File: src/rtl/tdm_demux_if.sv
// Bundle of the serial sample input and the per-channel output bus of tdm_demux.
// The master drives samples in; the slave (the demux) drives the channel outputs.
interface tdm_demux_if #(
    parameter int NCH  = 4,
    parameter int W    = 8,
    parameter int ERRW = 8
);
    logic                in_valid;
    logic [W-1:0]        in_data;
    logic                in_sync;
    logic [NCH*W-1:0]    out_data;
    logic [NCH-1:0]      out_valid;
    logic                frame_valid;
    logic                locked;
    logic                sync_err;
    logic [ERRW-1:0]     err_cnt;

    modport master (
        output in_valid, in_data, in_sync,
        input  out_data, out_valid, frame_valid, locked, sync_err, err_cnt
    );

    modport slave (
        input  in_valid, in_data, in_sync,
        output out_data, out_valid, frame_valid, locked, sync_err, err_cnt
    );
endinterface

File: src/rtl/tdm_demux.sv
// Time-division demultiplexer: locks onto the channel-0 sync marker and steers
// each accepted sample to its channel register with 1-cycle registered latency.
module tdm_demux #(
    parameter int NCH  = 4,
    parameter int W    = 8,
    parameter int ERRW = 8
) (
    input  logic       clk,
    input  logic       rst,
    tdm_demux_if.slave bus
);
    localparam int SW = (NCH > 1) ? $clog2(NCH) : 1;

    typedef enum logic {HUNT = 1'b0, LOCKED = 1'b1} state_t;

    state_t          state_reg, state_next;
    logic [SW-1:0]   slot_reg, slot_next;
    logic            wr_en_next;
    logic [SW-1:0]   wr_ch_next;
    logic            err_next;

    logic [W-1:0]    data_reg [NCH];
    logic [NCH-1:0]  out_valid_reg;
    logic            frame_valid_reg;
    logic            sync_err_reg;
    logic [ERRW-1:0] err_cnt_reg;

    always_ff @(posedge clk) begin
        if (rst) begin
            state_reg <= HUNT;
            slot_reg  <= '0;
        end else begin
            state_reg <= state_next;
            slot_reg  <= slot_next;
        end
    end

    always_comb begin
        state_next = state_reg;
        slot_next  = slot_reg;
        wr_en_next = 1'b0;
        wr_ch_next = '0;
        err_next   = 1'b0;
        if (bus.in_valid) begin
            case (state_reg)
                HUNT: begin
                    if (bus.in_sync) begin
                        wr_en_next = 1'b1;
                        slot_next  = SW'(1);
                        state_next = LOCKED;
                    end
                end
                LOCKED: begin
                    if (bus.in_sync) begin
                        // A sync mid-frame realigns rather than dropping lock.
                        err_next   = (slot_reg != '0);
                        wr_en_next = 1'b1;
                        slot_next  = SW'(1);
                    end else if (slot_reg != '0) begin
                        wr_en_next = 1'b1;
                        wr_ch_next = slot_reg;
                        slot_next  = (slot_reg == SW'(NCH - 1)) ? '0 : slot_reg + SW'(1);
                    end else begin
                        err_next   = 1'b1;
                        slot_next  = '0;
                        state_next = HUNT;
                    end
                end
                default: state_next = HUNT;
            endcase
        end
    end

    genvar gi;
    generate
        for (gi = 0; gi < NCH; gi++) begin : g_ch
            always_ff @(posedge clk) begin
                if (rst) begin
                    data_reg[gi]      <= '0;
                    out_valid_reg[gi] <= 1'b0;
                end else begin
                    out_valid_reg[gi] <= wr_en_next && (wr_ch_next == SW'(gi));
                    if (wr_en_next && (wr_ch_next == SW'(gi)))
                        data_reg[gi] <= bus.in_data;
                end
            end
            assign bus.out_data[gi*W +: W] = data_reg[gi];
        end
    endgenerate

    always_ff @(posedge clk) begin
        if (rst) begin
            frame_valid_reg <= 1'b0;
            sync_err_reg    <= 1'b0;
            err_cnt_reg     <= '0;
        end else begin
            frame_valid_reg <= wr_en_next && (wr_ch_next == SW'(NCH - 1));
            sync_err_reg    <= err_next;
            if (err_next && (err_cnt_reg != {ERRW{1'b1}}))
                err_cnt_reg <= err_cnt_reg + ERRW'(1);
        end
    end

    assign bus.out_valid   = out_valid_reg;
    assign bus.frame_valid = frame_valid_reg;
    assign bus.sync_err    = sync_err_reg;
    assign bus.err_cnt     = err_cnt_reg;
    assign bus.locked      = (state_reg == LOCKED);
endmodule

File: src/flat_wrapper.sv
// flat-port wrapper written by rule: the top's interface ports become plain ports
module tdm_demux_flat 
#(
    parameter int NCH  = 4,
    parameter int W    = 8,
    parameter int ERRW = 8
)
  (clk, rst, bus_in_valid, bus_in_data, bus_in_sync, bus_out_data, bus_out_valid, bus_frame_valid, bus_locked, bus_sync_err, bus_err_cnt);
  tdm_demux_if #(.NCH(NCH), .W(W), .ERRW(ERRW)) bus_i ();
  input  logic clk;
  input  logic rst;
  input wire logic [$bits(bus_i.in_valid)-1:0] bus_in_valid;
  input wire logic [$bits(bus_i.in_data)-1:0] bus_in_data;
  input wire logic [$bits(bus_i.in_sync)-1:0] bus_in_sync;
  output wire logic [$bits(bus_i.out_data)-1:0] bus_out_data;
  output wire logic [$bits(bus_i.out_valid)-1:0] bus_out_valid;
  output wire logic [$bits(bus_i.frame_valid)-1:0] bus_frame_valid;
  output wire logic [$bits(bus_i.locked)-1:0] bus_locked;
  output wire logic [$bits(bus_i.sync_err)-1:0] bus_sync_err;
  output wire logic [$bits(bus_i.err_cnt)-1:0] bus_err_cnt;
  assign bus_i.in_valid = bus_in_valid;
  assign bus_i.in_data = bus_in_data;
  assign bus_i.in_sync = bus_in_sync;
  assign bus_out_data = bus_i.out_data;
  assign bus_out_valid = bus_i.out_valid;
  assign bus_frame_valid = bus_i.frame_valid;
  assign bus_locked = bus_i.locked;
  assign bus_sync_err = bus_i.sync_err;
  assign bus_err_cnt = bus_i.err_cnt;
  tdm_demux #(.NCH(NCH), .W(W), .ERRW(ERRW)) u_core (.clk(clk), .rst(rst), .bus(bus_i));
endmodule
File: config.mk
export PLATFORM = asap7
export DESIGN_NAME = tdm_demux_flat
export DESIGN_NICKNAME = d
export VERILOG_FILES = /design/src/rtl/tdm_demux_if.sv /design/src/rtl/tdm_demux.sv /design/src/flat_wrapper.sv
export SDC_FILE = /design/constraint.sdc
export NUM_CORES = 1
export LEC_CHECK = 0
export ABC_AREA = 1
export BUFFER_PORTS_ARGS = -buffer_cell BUFx2_ASAP7_75t_R
export CORE_AREA = 3 3 10.8 11
export CORNER = WC
export CTS_CLUSTER_DIAMETER = 10
export DETAILED_ROUTE_END_ITERATION = 6
export DIE_AREA = 0 0 13.8 14
export PLACE_DENSITY = 0.79
export SLEW_MARGIN = 20
export SYNTH_ARGS = -nofsm -noshare
export SYNTH_HDL_FRONTEND = slang
export SYNTH_SLANG_ARGS = --single-unit
File: constraint.sdc
# times in ps, capacitances in fF
create_clock -name clk -period 689 [get_ports clk]
set_clock_uncertainty 15 [all_clocks]
set_input_delay 68.9 -clock clk [delete_from_list [all_inputs] [get_ports clk]]
set_output_delay 68.9 -clock clk [all_outputs]
set_load 2 [all_outputs]
==> results.md, run 1 <==
* Max FO, Critical Path at 10
* Clock Latency Late Sink at 86 ps
* Port Buffers at between 50 and 60
* Die Wd at 13.8 um
* Vias in the first global route at 2036
* Core Util, Final at 65.1%
* Post-CTS setup buffer count at 0
* Max clock buf depth at 2
* Wire per inst at 1.75 um
* Final GP Congestion at 0.556
* Inserted Clock Buffers at 5
* Layout overhead on the synthesized area at 21.9%
* Global-route wire length before repair at a little over 1 mm
* Cell count after synthesis at ~250
* # fillers at 322
* FF+latch area at 14.0 um2
* Full die area at a little under 200 um2
* Hold Buf Count CTS at 9
* Share of post-route cells with drive strength above 1 at 29.2%
* Ys Warns at 1
* Multi-input gate area at 14.2 um2
* CTS tree: built
* Reg clk slew, reported paths at 72 ps
* Max reg flops at 32
* GRT Total Usage at 4.23%
* Initial Util at around 53%
* Final Max Tran Viols at 0
* Drt drc at 0
* CTS root buffer: BUFx2
* CTS H-Tree Depth at 2
* Max Clk Rate at approximately 2200 MHz
* Largest net degree at the start of global routing at 17
* Final setup viols at 0
* Leakage at 510 nW
* Via count at ~2100
* Post-Synthesis Cell Area at around 31 um2
* CP Capture Type: register
* Fin nets at 330
* Total clock sinks at between 40 and 50
* Crit path kind: reg -> reg
* Worst r2r path cells at 6
* HPWL after DPL at 543 um
* Pwr dens at 3060 nW/um2
* Yosys reg bits at 48
* Num rows at 28
* Fin. Hold Viols at 0
* Via density at 5.55
* DRC marker count from the first detailed-route iteration at between 40 and 50
* Core footprint at 58.8 um2
* Mean post-synth cell area at between 0.1 and 0.15 um2
* Relative slew slack at a little under half
* CTS resizes at 0
* Chip height at around 14 um
* Sequential area share after synthesis at 44.6%
* Initial DRT Pass Iterations at 2
* Status: completed
* Worst min path class: in -> reg
* VDD IR max at slightly above 1 mV
* Synth Net Count at 261
* Number of distinct library cells after synthesis at 21
* Fin crit period at about 460 ps
* Final period utilization at about two thirds
* Total gr overflow at 0
* Worst reg2reg setup slack at about 230 ps
* Hold Crit Depth at 2
* Startpoint type of the worst setup path: register
* N_diodes at 0
* RSZ-0062 raised after global routing: false
* Maxcap violations at 0
* Worst slew pin tran at 172 ps
* DRT antenna net count at 0
* Post-Route WL at around 660 um
* Io pins at 59
* Crit path arrival time at 511 ps
* Setup TNS at 0 ps
* Worst EP required at 740 ps
==> cells by family after synthesis <==
kind of cell | count (synthesis) | share of synthesized area, %
AOI/OAI and AO/OA | 43 | 16.5
DFF | 48 | 44.6
buffers and inverters | 64 | 10.3
xor gates and xnor gates | 4 | 2.04
and+or+nand+nor | 90 | 26.5
==> per-stage QoR <==
step	setup WS, ps	total power [mW]	hold slack (ps)	cell area [um2]	std cells
3_5_place_dp	244	0.0782	61.8	36.6	358
6_report	228	0.117	8.49	38.2	375
3_3_place_gp	250	0.0781	61.3	36.6	358
5_1_grt	212	0.120	4.35	38.2	375
4_1_cts	229	0.118	6.62	38.2	375
2_1_floorplan	286	0.0752	55.8	31.4	249
==> layout make-up <==
type	instances	area share, %
multi-input cells	137	37.0
flip-flops and latches	48	36.6
repair buffers	67	12.8
inverters	59	6.75
well taps	56	4.27
clock buffers	6	2.10
clock inverters	2	0.496
==> critical path, stage by stage (launching register included) <==
cell	delay [ps]
DFFHQNx1	137
NAND2x2	46
NOR2x2	24
OAI21x1	85
NOR2x2	69
AND2x4	49
NOR2x2	14
==> power breakdown <==
part / total, mW / internal (mW) / switching (mW)
combinational: 0.00944 / 0.00338 / 0.00570
sequential: 0.0666 / 0.0658 / 0.000695
clock: 0.0409 / 0.0188 / 0.0221
==> Yosys cell counts <==
cell type	number	area [um2]
NOR2x2	4	0.583
AND3x1	1	0.0875
AO22x1	8	1.05
DFFHQNx1	48	14.0
OAI21x1	26	3.03
NAND2x1	59	5.16
INVx1	59	2.58
BUFx6f	1	0.146
XOR2x2	4	0.642
AOI21x1	6	0.700
BUFx2	2	0.146
NAND2x2	1	0.146
BUFx3	1	0.0875
AND2x4	1	0.146
AND4x2	1	0.117
NAND3x1	1	0.160
BUFx12f	1	0.262
AOI221x1	1	0.204
AND2x2	5	0.437
OA21x2	2	0.204
NOR2x1	17	1.49
==> cells in the final DEF, fill, tap and decap left out, drive strengths merged <==
cell and count:
AND2 6, AND3 1, AND4 1, AO22 8, AOI21 6, AOI221 1, BUF 73, DFFHQN 48
INV 61, NAND2 60, NAND3 1, NOR2 21, OA21 2, OAI21 26, XOR2 4
==> layer usage <==
metal	vias to the layer above	GRT usage (%)	wire length, um
M7	-	0	0
M6	0	0	0
M5	0	1.72	42
M4	42	3.16	93
M3	103	7.84	292
M2	1058	8.10	226
M1	877	-	-
==> worst paths after layout <==
kind                                              end             startpoint
worst max-delay path            u_core.bus.err_cnt[5]     u_core.slot_reg[0]
worst min-delay path            u_core.bus.err_cnt[0]                    rst
worst max register to register  u_core.bus.err_cnt[5]     u_core.slot_reg[0]
worst min register to register  u_core.data_reg[1][6]  u_core.data_reg[1][6]
Note: power is estimated with default switching activity, not from simulation.
==> run 2: changes to the inputs <==
--- a/config.mk
+++ b/config.mk
@@ -5,14 +5,14 @@
 export SDC_FILE = /design/constraint.sdc
 export NUM_CORES = 1
 export LEC_CHECK = 0
-export ABC_AREA = 1
+export ABC_AREA = 0
 export BUFFER_PORTS_ARGS = -buffer_cell BUFx2_ASAP7_75t_R
-export CORE_AREA = 3 3 10.8 11
+export CORE_AREA = 3 3 10.9 11.1
 export CORNER = WC
 export CTS_CLUSTER_DIAMETER = 10
 export DETAILED_ROUTE_END_ITERATION = 6
-export DIE_AREA = 0 0 13.8 14
-export PLACE_DENSITY = 0.79
+export DIE_AREA = 0 0 13.9 14.1
+export PLACE_DENSITY = 0.76
 export SLEW_MARGIN = 20
 export SYNTH_ARGS = -nofsm -noshare
 export SYNTH_HDL_FRONTEND = slang
==> constraint.sdc (replaced) <==
# times in ps, capacitances in fF
create_clock -name clk -period 400 [get_ports clk]
set_clock_uncertainty 15 [all_clocks]
set_input_delay 40 -clock clk [delete_from_list [all_inputs] [get_ports clk]]
set_output_delay 40 -clock clk [all_outputs]
set_load 2 [all_outputs]
==> results.md, run 2 <==
* Status: completed (unchanged)
* Fin. Hold Viols at 0 (unchanged)
* Global-route wire length before repair at 1.06 mm (was 1.03 mm)
* Port Buffers at 58 (unchanged)
* Worst slew pin tran at 134 ps (was 172 ps)
* Inserted Clock Buffers at 5 (unchanged)
* Io pins at 59 (unchanged)
* Ys Warns at 1 (unchanged)
* Via density at 5.95 (was 5.55)
* Crit path arrival time at 430 ps (was 511 ps)
* Final period utilization at 95.2% (was 66.9%)
* Main synth FF type: DFFHQNx1 (unchanged)
* Wire per inst at 1.96 um (was 1.75 um)
* Crit path kind: reg -> reg (unchanged)
* N_diodes at 0 (unchanged)
* Commonest non-fill, non-tap cell in the layout: BUFx2 (unchanged)
* Top Family by Delay on Critical Path: flip-flops (was simple AND/OR/NAND/NOR gates)
* Total chip power at 202 uW (was 117 uW)
* Setup TNS at 0 ps (unchanged)
* Max clock buf depth at 2 (unchanged)
* Reg clk slew, reported paths at 72 ps (about the same)
* Maxcap violations at 0 (unchanged)
* Worst EP required at 449 ps (was 740 ps)
* Origin of the critical flop-to-flop path: u_core.slot_reg[1] (was u_core.slot_reg[0])
* Synth Net Count at 227 (was 261)
* CTS root buffer: BUFx2 (unchanged)
* Crit-path cells: INVx1, OR5x1, BUFx3, NAND2x1, OA211x2 (was NAND2x2, NOR2x2, OAI21x1, NOR2x2, AND2x4, NOR2x2)
* Startpoint type of the worst setup path: register (unchanged)
* Drt drc at 0 (unchanged)
* Area leader, netlist: DFFHQNx1 (unchanged)
* CP Buf/Inv Count at 2 (was 0)
* FF+latch area at 14.0 um2 (unchanged)
* Max FO, Critical Path at 17 (was 10)
* VDD IR max at 1.51 mV (was 1.02 mV)
* Num rows at 29 (was 28)
* Core Util, Final at 59.7% (was 65.1%)
* Worst min path class: in -> reg (unchanged)
* Count leader, synth: INVx1
* Final setup viols at 0 (unchanged)
* # fillers at 333 (was 322)
* Crit path largest cell delay at 126 ps (was 137 ps)
* Chip height at 14.1 um (was 14 um)
* Worst flop-to-flop path endpoint: u_core.data_reg[0][10] (was u_core.bus.err_cnt[5])
* Clock Latency Late Sink at 87 ps (was 86 ps)
* Share of post-route cells with drive strength above 1 at 40.8% (was 29.2%)
* DRT antenna net count at 0 (unchanged)
* WHS Endpoint: u_core.data_reg[0][12] (was u_core.bus.err_cnt[0])
* CTS H-Tree Depth at 2 (unchanged)
* Initial DRT Pass Iterations at 3 (was 2)
* Core footprint at 61.3 um2 (was 58.8 um2)
* Worst reg2reg setup slack at 19 ps (was 228 ps)
* Multi-input gate area at 11.6 um2 (was 14.2 um2)
* Fraction of registers with async set or reset after synthesis at 0% (unchanged)
* Most frequent cells in the layout: 88 x BUFx2, 51 x INVx1, 48 x DFFHQNx1, 25 x AO22x1, 13 x NAND2x1 (was 72 x BUFx2, 59 x INVx1, 59 x NAND2x1, 48 x DFFHQNx1, 26 x OAI21x1)
* RSZ-0062 raised after global routing: false (unchanged)
* Max reg flops at 32 (unchanged)
* Number of distinct library cells after synthesis at 27 (was 21)
* WHS at 6.64 ps (was 8.49 ps)
* Final GP Congestion at 0.509 (was 0.556)
* Initial Util at 47.3% (was 53.4%)
* Vias in the first global route at 2027 (was 2036)
* CP Capture Type: register (unchanged)
* Total clock sinks at 48 (unchanged)
* Worst r2r path cells at 5 (was 6)
* Top cell type's share of synthesized area at 48.3% (was 44.6%)
* CTS resizes at 0 (unchanged)
* Sequential area share after synthesis at 48.3% (was 44.6%)
* Top post-synthesis cells by area: DFFHQNx1 48%, AO22x1 11%, INVx1 7.7% (was DFFHQNx1 45%, NAND2x1 16%, OAI21x1 9.7%)
* HPWL after DPL at 538 um (was 543 um)
* Fin crit period at 381 ps (was 461 ps)
* Hold Crit Depth at 3 (was 2)
* Leakage at 470 nW (was 510 nW)
* CTS tree: built (unchanged)
* Total gr overflow at 0 (unchanged)
* Largest net degree at the start of global routing at 18 (was 17)
* Fin nets at 303 (was 330)
* Post-Route WL at 685 um (was 655 um)
* Full die area at 196 um2 (was 193 um2)
* DRC marker count from the first detailed-route iteration at 40 (was 45)
* Die Wd at 13.9 um (was 13.8 um)
* Max Clk Rate at 2620 MHz (was 2170 MHz)
* Relative slew slack at 58.1% (was 46.3%)
* HP Start: bus_in_data[4] (was rst)
* GRT Total Usage at 4.28% (was 4.23%)
* Post-Synthesis Cell Area at 29.0 um2 (was 31.4 um2)
* Critical path's slowest cell: DFFHQNx1 (unchanged)
* Pwr dens at 5530 nW/um2 (was 3060 nW/um2)
* Synth cell count leaders: 51 x INVx1, 48 x DFFHQNx1, 25 x AO22x1, 13 x NAND2x1, 11 x BUFx2 (was 59 x INVx1, 59 x NAND2x1, 48 x DFFHQNx1, 26 x OAI21x1, 17 x NOR2x1)
* Layout overhead on the synthesized area at 26.2% (was 21.9%)
* Final Max Tran Viols at 0 (unchanged)
* Via count at 2084 (was 2080)
* Cell count after synthesis at 215 (was 249)
* Yosys reg bits at 48 (unchanged)
* Mean post-synth cell area at 0.135 um2 (was 0.126 um2)
run 2: worst max-delay path by stage:
stage | startpoint | to | slack, ps | cells past startpoint
6_report | u_core.slot_reg[1] | u_core.data_reg[0][10] | 19 | 5
5_1_grt | u_core.slot_reg[1] | u_core.data_reg[0][10] | 8 | 5
4_1_cts | u_core.slot_reg[1] | u_core.data_reg[0][10] | 21 | 5
3_5_place_dp | u_core.slot_reg[1] | u_core.data_reg[0][10] | 36 | 5
3_3_place_gp | u_core.bus.err_cnt[2] | u_core.bus.err_cnt[5] | 40 | 4
2_1_floorplan | u_core.bus.err_cnt[0] | u_core.bus.err_cnt[5] | -8 | 5
run 2: worst reg2reg max path, stage delays in order, from the launching register on:
cell,delay (ps)
DFFHQNx1,126
INVx1,23
OR5x1,72
BUFx3,53
NAND2x1,28
OA211x2,41
run 2: metrics by stage:
| stage | worst slack (ps) | instances | cell area, um2 |
|---|---|---|---|
| floorplan | -8.28 | 215 | 29.1 |
| global placement | 40.5 | 322 | 34.2 |
| detailed placement | 35.9 | 322 | 34.2 |
| CTS | 20.6 | 349 | 36.5 |
| global route | 8.39 | 350 | 36.6 |
| finish | 19.0 | 350 | 36.6 |
run 2: cell families (layout without fill, tap and decap cells):
kind of cell / Yosys count / count (layout) / share of synthesized area (%)
AO/OA/AOI/OAI: 50 / 50 / 23.0
XOR/XNOR: 3 / 3 / 1.66
buffers and inverters: 66 / 143 / 11.9
flip-flops: 48 / 48 / 48.3
AND/OR/NAND/NOR: 48 / 48 / 15.2
run 2: what timing repair did:
| item | in CTS | in global routing |
|---|---|---|
| hold buffers | 19 | 1 |
| setup buffers | 0 | 0 |
| hold endpoints to repair | 40 | 1 |
run 2: power breakdown:
part | leakage [nW] | internal, mW | switching (mW)
logic | 330 | 0.00797 | 0.00966
clock network | 17.8 | 0.0323 | 0.0377
registers | 122 | 0.113 | 0.00103
run 2: final cells by class:
cell class / count / share of cell area [%]
clock inverter: 2 / 0.518
timing repair buffer: 84 / 16.8
sequential: 48 / 38.2
clock buffer: 6 / 2.19
multi-input combinational: 101 / 31.6
inverter: 51 / 6.09
tap: 58 / 4.62
run 2: routing by layer:
layer	vias to the layer above	GRT usage, %	wire length [um]
M5	0	1.80	45
M4	38	2.55	83
M7	-	0	0
M2	1065	8.19	242
M6	0	0	0
M1	855	-	-
M3	126	8.39	313
==> run 3: changes to the inputs <==
--- a/config.mk
+++ b/config.mk
@@ -13,6 +13,7 @@
 export DETAILED_ROUTE_END_ITERATION = 6
 export DIE_AREA = 0 0 13.9 14.1
 export PLACE_DENSITY = 0.76
+export REMOVE_ABC_BUFFERS = 1
 export SLEW_MARGIN = 20
 export SYNTH_ARGS = -nofsm -noshare
 export SYNTH_HDL_FRONTEND = slang
==> results.md, run 3 (synthesis gave the netlist of run 2 again) <==
* Via density at 6.08 (was 5.95)
* Num rows at 29 (unchanged)
* Vias in the first global route at 2021 (was 2027)
* Final Max Tran Viols at 0 (unchanged)
* RSZ-0062 raised after global routing: false (unchanged)
* Layout overhead on the synthesized area at 28.0% (was 26.2%)
* Initial Util at 47.3% (unchanged)
* N_diodes at 0 (unchanged)
* Pwr dens at 5490 nW/um2 (was 5530 nW/um2)
* Chip height at 14.1 um (unchanged)
* Post-Route WL at 702 um (was 685 um)
* Crit-path cells: OR4x1, OR5x1, OR3x1, OA211x2 (was INVx1, OR5x1, BUFx3, NAND2x1, OA211x2)
* Io pins at 59 (unchanged)
* Worst flop-to-flop path endpoint: u_core.bus.err_cnt[5] (was u_core.data_reg[0][10])
* Max clock buf depth at 2 (unchanged)
* Setup slack after layout at 24.6 ps (was 19.0 ps)
* Via count at 2169 (was 2084)
* Hold Crit Depth at 4 (was 3)
* Status: completed (unchanged)
* CP Capture Type: register (unchanged)
* Initial DRT Pass Iterations at 4 (was 3)
* GRT Total Usage at 4.28% (about the same)
* VDD IR max at 1.94 mV (was 1.51 mV)
* Critical path's slowest cell: DFFHQNx1 (unchanged)
* Worst EP required at 472 ps (was 449 ps)
* Share of post-route cells with drive strength above 1 at 42.1% (was 40.8%)
* Reg clk slew, reported paths at 74 ps (was 72 ps)
* CTS H-Tree Depth at 2 (unchanged)
* Startpoint type of the worst setup path: register (unchanged)
* Clock Latency Late Sink at 86 ps (was 87 ps)
* Final period utilization at 93.8% (was 95.2%)
* Fin. Hold Viols at 0 (unchanged)
* Drt drc at 0 (unchanged)
* HP Start: bus_in_sync (was bus_in_data[4])
* Fin nets at 310 (was 303)
* Inserted Clock Buffers at 5 (unchanged)
* Worst r2r path cells at 4 (was 5)
* Max Clk Rate at 2660 MHz (was 2620 MHz)
* WHS Endpoint: u_core.bus.locked (was u_core.data_reg[0][12])
* Crit path largest cell delay at 99 ps (was 126 ps)
* Port Buffers at 58 (unchanged)
* Top Family by Delay on Critical Path: simple AND/OR/NAND/NOR gates (was flip-flops)
* Commonest non-fill, non-tap cell in the layout: BUFx2 (unchanged)
* Post-CTS setup buffer count at 0 (unchanged)
* Worst reg2reg setup slack at 25 ps (was 19 ps)
* Total gr overflow at 0 (unchanged)
* WHS at 6.56 ps (was 6.64 ps)
* DRC marker count from the first detailed-route iteration at 58 (was 40)
* HPWL after DPL at 551 um (was 538 um)
* CTS tree: built (unchanged)
* Worst slew pin tran at 95.8 ps (was 134 ps)
* Setup TNS at 0 ps (unchanged)
* CTS resizes at 0 (unchanged)
* Relative slew slack at 70.1% (was 58.1%)
* Largest net degree at the start of global routing at 17 (was 18)
* Final GP Congestion at 0.514 (was 0.509)
* Hold Buf Count CTS at 19 (unchanged)
* Max FO, Critical Path at 4 (was 17)
* Wire per inst at 1.97 um (was 1.96 um)
* Global-route wire length before repair at 1.07 mm (was 1.06 mm)
* CTS root buffer: BUFx2 (unchanged)
* Final setup viols at 0 (unchanged)
* Most frequent cells in the layout: 96 x BUFx2, 51 x INVx1, 48 x DFFHQNx1, 25 x AO22x1, 13 x NAND2x1 (was 88 x BUFx2, 51 x INVx1, 48 x DFFHQNx1, 25 x AO22x1, 13 x NAND2x1)
* Crit path arrival time at 447 ps (was 430 ps)
* Core footprint at 61.3 um2 (unchanged)
* Full die area at 196 um2 (unchanged)
* Max reg flops at 32 (unchanged)
* Die Wd at 13.9 um (unchanged)
* Leakage at 477 nW (was 470 nW)
* Setup Slack @ Placement at 34.3 ps (was 35.9 ps)
* Worst min path class: in -> reg (unchanged)
* Origin of the critical flop-to-flop path: u_core.bus.err_cnt[2] (was u_core.slot_reg[1])
* Crit path kind: reg -> reg (unchanged)
* CP Buf/Inv Count at 0 (was 2)
* Maxcap violations at 0 (unchanged)
* Total clock sinks at 48 (unchanged)
* Fin crit period at 375 ps (was 381 ps)
* DRT antenna net count at 0 (unchanged)
[run 3: cell type report]
class                           count  area [um2]
Timing Repair Buffer               91        6.63
Clock inverter                      2       0.190
Multi-Input combinational cell    101        11.6
Inverter                           51        2.23
Sequential cell                    48        14.0
Fill cell                         363        24.2
Tap cell                           58        1.69
Clock buffer                        6       0.802
[run 3: worst reg2reg max path, stage by stage, from the launching register on]
cell and delay, ps:
DFFHQNx1 99, OR4x1 67, OR5x1 92, OR3x1 50
OA211x2 53
[run 3: layer usage]
layer  wire (um)  share of wire, %  global-route usage, %  vias up
M5            56               8.0                   2.00        2
M6             0                 0                      0        0
M2           252                36                   8.77     1120
M3           316                45                   8.39      135
M4            76                11                   1.66       43
M7             0                 0                      0        -
M1             -                 -                      -      869
[run 3: worst max path at each step]
stage,start,endpoint,slack (ps),cells past startpoint
after global placement,u_core.slot_reg[1],u_core.data_reg[0][15],41,5
after CTS,u_core.slot_reg[1],u_core.data_reg[0][9],23,5
after detailed placement,u_core.slot_reg[1],u_core.data_reg[0][12],34,5
after global routing,u_core.slot_reg[1],u_core.data_reg[0][9],11,5
after floorplan,u_core.bus.err_cnt[0],u_core.bus.err_cnt[5],11,4
final,u_core.bus.err_cnt[2],u_core.bus.err_cnt[5],25,4
[run 3: metrics by stage]
| stage | total power [mW] | utilization (%) | instance area, um2 | cells |
|---|---|---|---|---|
| floorplan | 0.128 | - | 27.8 | 200 |
| global placement | 0.135 | 56.1 | 34.4 | 325 |
| detailed placement | 0.135 | 56.1 | 34.4 | 325 |
| CTS | 0.204 | 59.9 | 36.7 | 352 |
| global route | 0.209 | 60.5 | 37.1 | 357 |
| finish | 0.204 | 60.5 | 37.1 | 357 |
[run 3: where the power goes]
| group | switching (mW) | internal, mW |
|---|---|---|
| registers | 0.00101 | 0.113 |
| logic | 0.00993 | 0.00845 |
| clock network | 0.0382 | 0.0323 |
